`src/rtl/syrk_stream_wrapper.sv`:
```
// syrk_stream_wrapper
//   Power-characterisation wrapper around a 4-lane SYRK-style kernel.
//   A and C_in are generated from counters. The kernel computes
//   C = ALPHA*A*A^T + BETA*C_in on the lower triangle and passes C_in
//   through above the diagonal. Lane p owns rows i with i mod 4 = p.
//   Every written word is XOR-folded into a 32-bit checksum, which is then
//   shifted out one nibble per cycle, least significant nibble first.
// Ports:
//   ap_clk      rising-edge system clock
//   ap_rst_n    asynchronous active-low reset
//   probe_out   high while the kernel is computing
//   data_out    checksum nibble
//   data_valid  qualifies data_out (8 consecutive cycles)
module syrk_stream_wrapper #(
  parameter int N     = 4,
  parameter int M     = 4,
  parameter int ALPHA = 2,
  parameter int BETA  = 3,
  parameter int DW    = 32
) (
  input  logic       ap_clk,
  input  logic       ap_rst_n,
  output logic       probe_out,
  output logic [3:0] data_out,
  output logic       data_valid
);

  localparam logic [31:0] K_LAST = 32'(M);
  localparam logic [31:0] J_LAST = 32'(N - 1);
  localparam logic [31:0] R_LAST = 32'(N / 4 - 1);

  typedef enum logic [1:0] {S_RUN, S_SER, S_DONE} state_t;

  state_t          state;
  logic [31:0]     k_cnt;     // MAC step inside the slot; K_LAST marks the write cycle
  logic [31:0]     j_cnt;     // column index
  logic [31:0]     r_cnt;     // row index local to a lane (i = 4*r + p)
  logic [2:0]      nib_cnt;
  logic [DW-1:0]   acc [4];
  logic [31:0]     ck;
  logic [31:0]     ck_next;
  logic [DW-1:0]   wr_xor;
  logic [DW-1:0]   mac_prod [4];
  logic [7:0]      a_col;

  logic            C_out_0_write, C_out_1_write, C_out_2_write, C_out_3_write;
  logic [DW-1:0]   C_out_0_din, C_out_1_din, C_out_2_din, C_out_3_din;

  // A[i][k] = (i*M + k + 1) mod 256
  function automatic logic [7:0] a_val(input logic [31:0] i, input logic [31:0] k);
    a_val = 8'(i * K_LAST + k + 32'd1);
  endfunction

  // Lower triangle gets the scaled product, upper triangle is C_in passthrough
  function automatic logic [DW-1:0] elem(input logic [31:0] i, input logic [31:0] j,
                                         input logic [DW-1:0] acc_v);
    logic [DW-1:0] cin;
    cin = DW'(i + j);
    if (j <= i) elem = DW'(ALPHA) * acc_v + DW'(BETA) * cin;
    else        elem = cin;
  endfunction

  // Per-lane A[i][k]*A[j][k]; the column operand is shared by all lanes
  always_comb begin
    a_col = a_val(j_cnt, k_cnt);
    for (int p = 0; p < 4; p++) begin
      mac_prod[p] = DW'({8'd0, a_val(r_cnt * 32'd4 + 32'(p), k_cnt)} * {8'd0, a_col});
    end
  end

  // Checksum including whatever the lanes are presenting this cycle, so the
  // first serialised nibble already covers the final write
  always_comb begin
    wr_xor = '0;
    if (C_out_0_write) wr_xor = wr_xor ^ C_out_0_din;
    if (C_out_1_write) wr_xor = wr_xor ^ C_out_1_din;
    if (C_out_2_write) wr_xor = wr_xor ^ C_out_2_din;
    if (C_out_3_write) wr_xor = wr_xor ^ C_out_3_din;
    ck_next = ck ^ 32'(wr_xor);
  end

  // Kernel sequencing, lane registers, checksum and pin registers
  always_ff @(posedge ap_clk or negedge ap_rst_n) begin
    if (!ap_rst_n) begin
      state         <= S_RUN;
      k_cnt         <= 32'd0;
      j_cnt         <= 32'd0;
      r_cnt         <= 32'd0;
      nib_cnt       <= 3'd0;
      ck            <= 32'd0;
      probe_out     <= 1'b0;
      data_out      <= 4'd0;
      data_valid    <= 1'b0;
      C_out_0_write <= 1'b0;
      C_out_1_write <= 1'b0;
      C_out_2_write <= 1'b0;
      C_out_3_write <= 1'b0;
      C_out_0_din   <= '0;
      C_out_1_din   <= '0;
      C_out_2_din   <= '0;
      C_out_3_din   <= '0;
      for (int p = 0; p < 4; p++) acc[p] <= '0;
    end else begin
      ck <= ck_next;
      case (state)
        S_RUN: begin
          probe_out <= 1'b1;
          if (k_cnt != K_LAST) begin
            C_out_0_write <= 1'b0;
            C_out_1_write <= 1'b0;
            C_out_2_write <= 1'b0;
            C_out_3_write <= 1'b0;
            for (int p = 0; p < 4; p++) acc[p] <= acc[p] + mac_prod[p];
            k_cnt <= k_cnt + 32'd1;
          end else begin
            C_out_0_write <= 1'b1;
            C_out_1_write <= 1'b1;
            C_out_2_write <= 1'b1;
            C_out_3_write <= 1'b1;
            C_out_0_din   <= elem(r_cnt * 32'd4 + 32'd0, j_cnt, acc[0]);
            C_out_1_din   <= elem(r_cnt * 32'd4 + 32'd1, j_cnt, acc[1]);
            C_out_2_din   <= elem(r_cnt * 32'd4 + 32'd2, j_cnt, acc[2]);
            C_out_3_din   <= elem(r_cnt * 32'd4 + 32'd3, j_cnt, acc[3]);
            for (int p = 0; p < 4; p++) acc[p] <= '0;
            k_cnt <= 32'd0;
            if (j_cnt == J_LAST) begin
              j_cnt <= 32'd0;
              if (r_cnt == R_LAST) state <= S_SER;
              else                 r_cnt <= r_cnt + 32'd1;
            end else begin
              j_cnt <= j_cnt + 32'd1;
            end
          end
        end
        S_SER: begin
          probe_out     <= 1'b0;
          C_out_0_write <= 1'b0;
          C_out_1_write <= 1'b0;
          C_out_2_write <= 1'b0;
          C_out_3_write <= 1'b0;
          data_valid    <= 1'b1;
          data_out      <= ck_next[{nib_cnt, 2'b00} +: 4];
          nib_cnt       <= nib_cnt + 3'd1;
          if (nib_cnt == 3'd7) state <= S_DONE;
        end
        S_DONE: begin
          probe_out     <= 1'b0;
          data_valid    <= 1'b0;
          data_out      <= 4'd0;
          C_out_0_write <= 1'b0;
          C_out_1_write <= 1'b0;
          C_out_2_write <= 1'b0;
          C_out_3_write <= 1'b0;
        end
        default: begin
          state <= S_DONE;
        end
      endcase
    end
  end

endmodule

```
`config.mk`:
```
export PLATFORM = ihp-sg13g2
export DESIGN_NAME = syrk_stream_wrapper
export DESIGN_NICKNAME = d
export VERILOG_FILES = /design/src/rtl/syrk_stream_wrapper.sv
export SDC_FILE = /design/constraint.sdc
export NUM_CORES = 2
export LEC_CHECK = 0
export ABC_AREA = 1
export BUFFER_PORTS_ARGS = -buffer_cell sg13g2_buf_2
export CAP_MARGIN = 20
export CORE_UTILIZATION = 55
export CTS_BUF_LIST = sg13g2_buf_4 sg13g2_buf_8
export CTS_CLUSTER_SIZE = 5
export DETAILED_ROUTE_END_ITERATION = 7
export GPL_TIMING_DRIVEN = 0
export PLACE_DENSITY = 0.84
export RECOVER_POWER = 50
export SLEW_MARGIN = 5
export SYNTH_ARGS = -nofsm -noshare
export SYNTH_HDL_FRONTEND = slang
export SYNTH_SLANG_ARGS = --single-unit
```
`constraint.sdc`:
```
create_clock -name ap_clk -period 4 [get_ports ap_clk]
set_clock_uncertainty 0.15 [all_clocks]
set_input_delay 0.2 -clock ap_clk [delete_from_list [all_inputs] [get_ports ap_clk]]
set_output_delay 0.2 -clock ap_clk [all_outputs]
set_load 0.02 [all_outputs]
```
Word-level counts from Yosys, hierarchy flattened
Index checks and enable logic that the tools add are counted.
- bits in registers: 396
- input bits: 2
- output and inout port bits: 6
- logic and storage cells: 105
- add/subtract/negate cells: 29
- multiply operators: 8
- order comparisons: 4
- equal/unequal tests: 9
- shift operators: 1
- mux-type cells: 21
- bitwise operators: 7
- reductions and logical operators: 8
- operators with widths (operator ; count):
    $mux W32 ; 10
    $add A32 B32 Y32 ; 8
    $add A32 B1 Y32 const B ; 4
    $add A32 B16 Y32 ; 4
    $le A32 B32 Y1 ; 4
    $mul A2 B32 Y32 const A ; 4
    $mux W128 ; 1
    $xor A32 B32 Y32 ; 4
    $add A32 B2 Y32 const B ; 2
    $mul A8 B8 Y16 ; 4
    $add A8 B1 Y8 const B ; 5
    $add A8 B8 Y8 ; 5
    $eq A32 B2 Y1 const B ; 1
    $logic_not A32 Y1 ; 1
    $ne A32 B3 Y1 const B ; 1
    $shiftx A32 B6 Y4 ; 1
    $mux W2 ; 4
    $ne A2 B2 Y1 const B ; 4
    $pmux W4 S2 ; 1
    $pmux W1 S2 ; 3
    $pmux W2 S3 ; 1
    $reduce_and A5 Y1 ; 1
    $reduce_and A4 Y1 ; 1
    $reduce_bool A2 Y1 ; 2
    9 further kinds ; 11

Depth between registers and ports, before layout
- depth after elaboration: 10
- mapped depth: 50
- mapped depth without buffers: 45

Least setup slack after synthesis
Ideal clock, no wire load.
- path type: flip-flop to flip-flop
- start: register k_cnt[2]
- end: register r_cnt[29]
- library setup time: 0.122 ns
- data arrival time: 3.579 ns
- data required time: 3.728 ns
- slack: 0.149 ns
- cell stages (with the launch flop): 39
- path buffers: 2
- clock period less this slack: 3.851 ns
- cells stage by stage: dfrbpq_1 buf_16 inv_4 nor2_2 nand2_2 nor4_2 nand4_1 nor4_2 nand3_1 buf_4 nor3_1 nand4_1 nor3_2 nand2_2 nor2_2 nand2_1 nor2_1 inv_4 (+3 left out) inv_1 nor3_2 nand2_2 nor2_1 nand2_1 nor2_2 inv_4 nor3_1 nand2_2 nor2_1 inv_1 nor3_2 nand2_2 nor2b_1 nand2_2 nor2_1 nand2_1 xnor2_1
- RTL lines (item ; line ; source):
    start: declaration ; 35 ; logic [31:0] k_cnt;
    start signal: assignment ; 114 ; k_cnt <= k_cnt + 32'd1;
    end signal: assignment ; 129 ; else r_cnt <= r_cnt + 32'd1;
    end: declaration ; 37 ; logic [31:0] r_cnt;

Worst setup path in the final report
- start: register k_cnt[0]
- end: register acc[105] (netlist name)
- longest elaborated chain between the ends: 5
- elaborated cells between the ends (all ways): 8
- those cells by class: 5 x add/sub; 1 x mul; 1 x eq/ne; 1 x mux
- ends and longest elaborated chain (item ; line ; source):
    $add A8 B8 Y8 ; 51 ; a_val = 8'(i * K_LAST + k + 32'd1);
    $add A8 B1 Y8 ; 51 ;
    $mul A8 B8 Y16 ; 67 ; mac_prod[p] = DW'({8'd0, a_val(r_cnt * 32'd4 + 32'(p), k_cnt)} * {8'd0, a_col});
    $add A32 B16 Y32 ; 113 ; for (int p = 0; p < 4; p++) acc[p] <= acc[p] + mac_prod[p];
    $mux W128 * ; 108 ; if (k_cnt != K_LAST) begin
    end: declaration ; 39 ; logic [DW-1:0] acc [4];
Mark *: on every way between the ends. The rest lies on a longest branch, timed or not.
A chain may end at the register's enable or synchronous reset.

==> results by stage <==
Critical path:
- The worst setup path is launched from a register.
- The kind of cell adding the most delay to the critical path is buffers and inverters.
- The critical path start-end classification is register to register.
- The most frequent cell on the critical path is sg13g2_buf_1.
- At the worst endpoint, the arrival time is 4960 ps.
- On the critical path, the stage with the largest delay is an instance of sg13g2_xnor2_1.
- For this run, the slowest stage of the critical path takes 240 ps.
- The element type at the critical path end is a register.
- The worst register-to-register path has a setup slack of -870 ps.
- The critical-path maximum fanout is 5.
- STA puts the critical path data required time at 4080 ps.
- The number of buffer and inverter instances along the worst setup path is 22.

STA:
- After layout, the worst setup slack is -873.4 ps.
- Setup repair after global routing could not meet its margin everywhere.
- The setup violation total in the final timing report is 134.
- For the pin with the worst max-slew slack, the measured transition is 664.9 ps.
- For the finished layout, the period the worst path requires is 4873 ps.
- For this run, the top clock speed supported by timing is 205.2 MHz.
- The hold violation total from the final report is 0.
- After layout, the worst path uses 121.8% of the clock period.
- The worst pin sits at a relative slew slack of 73.48%.
- The max-fanout violation count is 1.
- The count of pins over their slew limit is 0.

Clock network:
- The CTS tree is done.
- The clock reaches the later pin of the worst-skew pair after 390 ps.
- CTS saw 387 sinks.
- The count of hold buffers inserted by post-cts repair is 0.
- The post-CTS clock slew at the launch and capture registers of the worst setup and hold paths is 30 ps.
- The clock passes through at most 3 buffers.
- The tree is rooted in a sg13g2_buf_8.
- CTS built an H-tree with a depth of 4.
- The number of CTS-inserted buffers is 95.

GRT:
- Across every metal layer, demand over resource in global routing totals 16.17%.
- The number of global-route vias before repair came to 42070.
- Entering global routing, the biggest net connects 17 pins.
- The initial antenna violation count came to 0.
- The global-route wire length before repair is 308400 um.
- The remaining global-route overflow is 0.

Synthesis:
- The most used flip-flop cell after synthesis is sg13g2_dfrbpq_1.
- The synthesized netlist contains 37 unique library cells.
- The commonest cells after synthesis are 849 x sg13g2_nand2_1, 805 x sg13g2_xnor2_1, 725 x sg13g2_inv_1.
- The leading area contributor after synthesis is sg13g2_dfrbpq_1.
- The number of register bits inferred by synthesis is 387.
- Sorting the synthesized cells by area gives the leading types as sg13g2_dfrbpq_1 25%, sg13g2_xnor2_1 15%, sg13g2_nand2_1 8.2%.
- The synthesized net count is 6355.
- After synthesis, the largest area contributor takes up 25.09% of total cell area.
- The number of cells produced by synthesis is 6353.
- The average cell area after synthesis is 11.89 um2.
- The post-synthesis cell area is 75570 um2.
- The part of the Yosys area used for sequential elements is 25.09%.
- The most numerous cell in the Yosys netlist is sg13g2_nand2_1.
- The count of synthesis-stage warnings from yosys is 1.

Detailed routing:
- The routed design uses 50270 um of Metal4 wire.
- The first-pass iteration count of the detailed router is 5.
- The number of nets with antenna violations after routing is 0.
- After detailed routing, the number of remaining DRC violations is 0.
- The number of vias in the routed layout is 52250.
- The Metal2 wire length is 93980 um.
- The post-detailed-routing wire length is 242300 um.
- Dividing the detail-routed wire length by the instance count gives 31.76 um.
- The total Metal3 wirelength after detailed routing is 92840 um.
- The count of routing violations after the opening detailed-route iteration is 5712.
- Dividing the detail-routed via count by the number of cells gives 6.848.

Layout:
- Across the whole layout, storage elements account for 18980 um2.
- The total inserted antenna cells is 0.
- Summing all multi-input logic gate instances after layout gives 50050 um2.
- The number of nets in the finished design is 7631.
- The area growth from synthesis to layout is 19.15%.
- The filler cell count is 6232.
- Of the cells placed in the final design, the portion with a size suffix greater than 1 is 14.19%.
- Once layout is done, the placed cells without fillers occupy 90040 um2.

Die:
- The design received a total of 0 well taps at floorplan.
- The die covers 164600 um2.
- The initial utilization of the core area, before any placement, comes to 55.69%.
- For this design the top-level I/O count stands at 8.
- After floorplanning, the core was divided into 97 placement rows.
- The overall die height is 405.7 um.
- The floorplan step defined a core boundary enclosing 135700 um2.
- The horizontal die dimension is 405.7 um.

Placed design:
- The placement-stage cell area is 76880 um2.
- The weighted congestion at the end of routability-driven global placement is 0.6036.
- The post-place setup slack is -1623 ps.
- The number of buffers inserted by port buffering is 7.
- Once detailed placement completed, the half-perimeter wirelength came to 163600 um.

Power and ir drop:
- IR analysis of the VDD net gives a maximum drop of 3876 uV.
- Summed over all cells, the static leakage comes to 3557 nW.
- The power per standard cell area is 92.88 nW/um2.

Job:
- The number of max-cap violations is 0.

Worst hold path:
- The path class of the lowest-slack min-delay path is register to register.

Run status:
- The checks that failed: fanout limit, setup timing.
- The run finished, with violations left.
layer usage:
| layer | GRT usage, % | vias to the layer above | share of wire (%) |
|---|---|---|---|
| Metal1 | - | 22890 | - |
| Metal4 | 4.089 | 546 | 21 |
| Metal2 | 36.63 | 23000 | 39 |
| Metal5 | 0.3777 | - | 2.2 |
| Metal3 | 25.00 | 5818 | 38 |
flip-flops by register name, summed over array words and instances (netlist names), 2 cells and up:
register	cells
C_out_0_din	31
C_out_1_din	31
C_out_2_din	31
C_out_3_din	31
acc	124
ck	31
data_out	4
j_cnt	32
k_cnt	32
nib_cnt	3
r_cnt	32
state	2
worst reg2reg max path: cells and delay by family (launching register included):
family | cells | stage delay, ps
AOI/OAI and AO/OA | 7 | 840
DFF | 1 | 220
xor gates and xnor gates | 2 | 420
and+or+nand+nor | 13 | 1540
buffers and inverters | 22 | 1590
layout make-up:
class                      instances  area share, %
multi-input combinational       4842          55.59
sequential                       387          21.07
timing repair buffer            1196          11.49
inverter                         770          4.971
buffer                           337          4.313
clock buffer                      98          2.567
repair_timing:
item / CTS / global route
pin swaps: 190 / 376
setup buffers: 487 / 685
setup endpoints to repair: 175 / 166
gates resized for setup: 218 / 441
through the flow:
stage / std cells / total power [mW] / util [%] / hold slack [ps] / TNS [ps]
2_1_floorplan: 6353 / 5.266 / - / 105.6 / 0
3_3_place_gp: 6360 / 5.384 / 55.74 / 120.1 / -548970
4_1_cts: 7107 / 8.293 / 61.91 / 132.6 / -21790
5_1_grt: 7630 / 8.496 / 66.35 / 141.1 / -88180
6_report: 7630 / 8.362 / 66.35 / 130.1 / -63540
3_5_place_dp: 6532 / 5.334 / 56.66 / 124.7 / -124760
path summary, 6_finish.rpt:
path	start	endpoint	cells past startpoint
max	k_cnt[0]	acc[105]	44
min	k_cnt[31]	k_cnt[31]	1
max reg2reg	k_cnt[0]	acc[105]	44
min reg2reg	k_cnt[31]	k_cnt[31]	1
max in group asynchronous	ap_rst_n	C_out_1_din[10]	7
min in group asynchronous	ap_rst_n	k_cnt[3]	2
report_power, final:
| group | switching, mW | internal (mW) |
|---|---|---|
| combinational | 0.0646 | 0.00969 |
| clock | 1.28 | 1.79 |
| sequential | 0 | 5.21 |
| total | 1.34 | 7.02 |
layout by cell type, fill, tap and decap left out, types with 11 or more instances in the layout:
cell and count:
sg13g2_dfrbpq_1 378, sg13g2_inv_4 18, sg13g2_nor4_1 26, sg13g2_buf_8 204, sg13g2_inv_2 68, sg13g2_a22oi_1 31
sg13g2_nand2b_2 16, sg13g2_nand2_1 692, sg13g2_a21o_1 127, sg13g2_nand2_2 287, sg13g2_xnor2_1 805, sg13g2_nor2_1 548
sg13g2_a21oi_1 416, sg13g2_nor3_1 54, sg13g2_buf_4 54, sg13g2_nor2b_2 33, sg13g2_nand3b_1 32, sg13g2_o21ai_1 539
sg13g2_a21oi_2 71, sg13g2_nor3_2 45, sg13g2_xor2_1 251, sg13g2_nand3_1 255, sg13g2_nor2b_1 182, sg13g2_buf_1 1235
sg13g2_buf_2 118, sg13g2_inv_1 679, sg13g2_nand4_1 42, sg13g2_buf_16 20, sg13g2_nor2_2 121, sg13g2_a221oi_1 11
sg13g2_and2_1 51, sg13g2_nand2b_1 179
kinds of logic after synthesis:
logic type	count (synthesis)	synth area share [%]
AND/OR/NAND/NOR	2591	28.59
AO/OA/AOI/OAI	1195	15.22
buffers and inverters	1124	10.82
flip-flops	387	25.09
XOR/XNOR	1056	20.28
No activity file was read; power rests on OpenSTA's default activity.
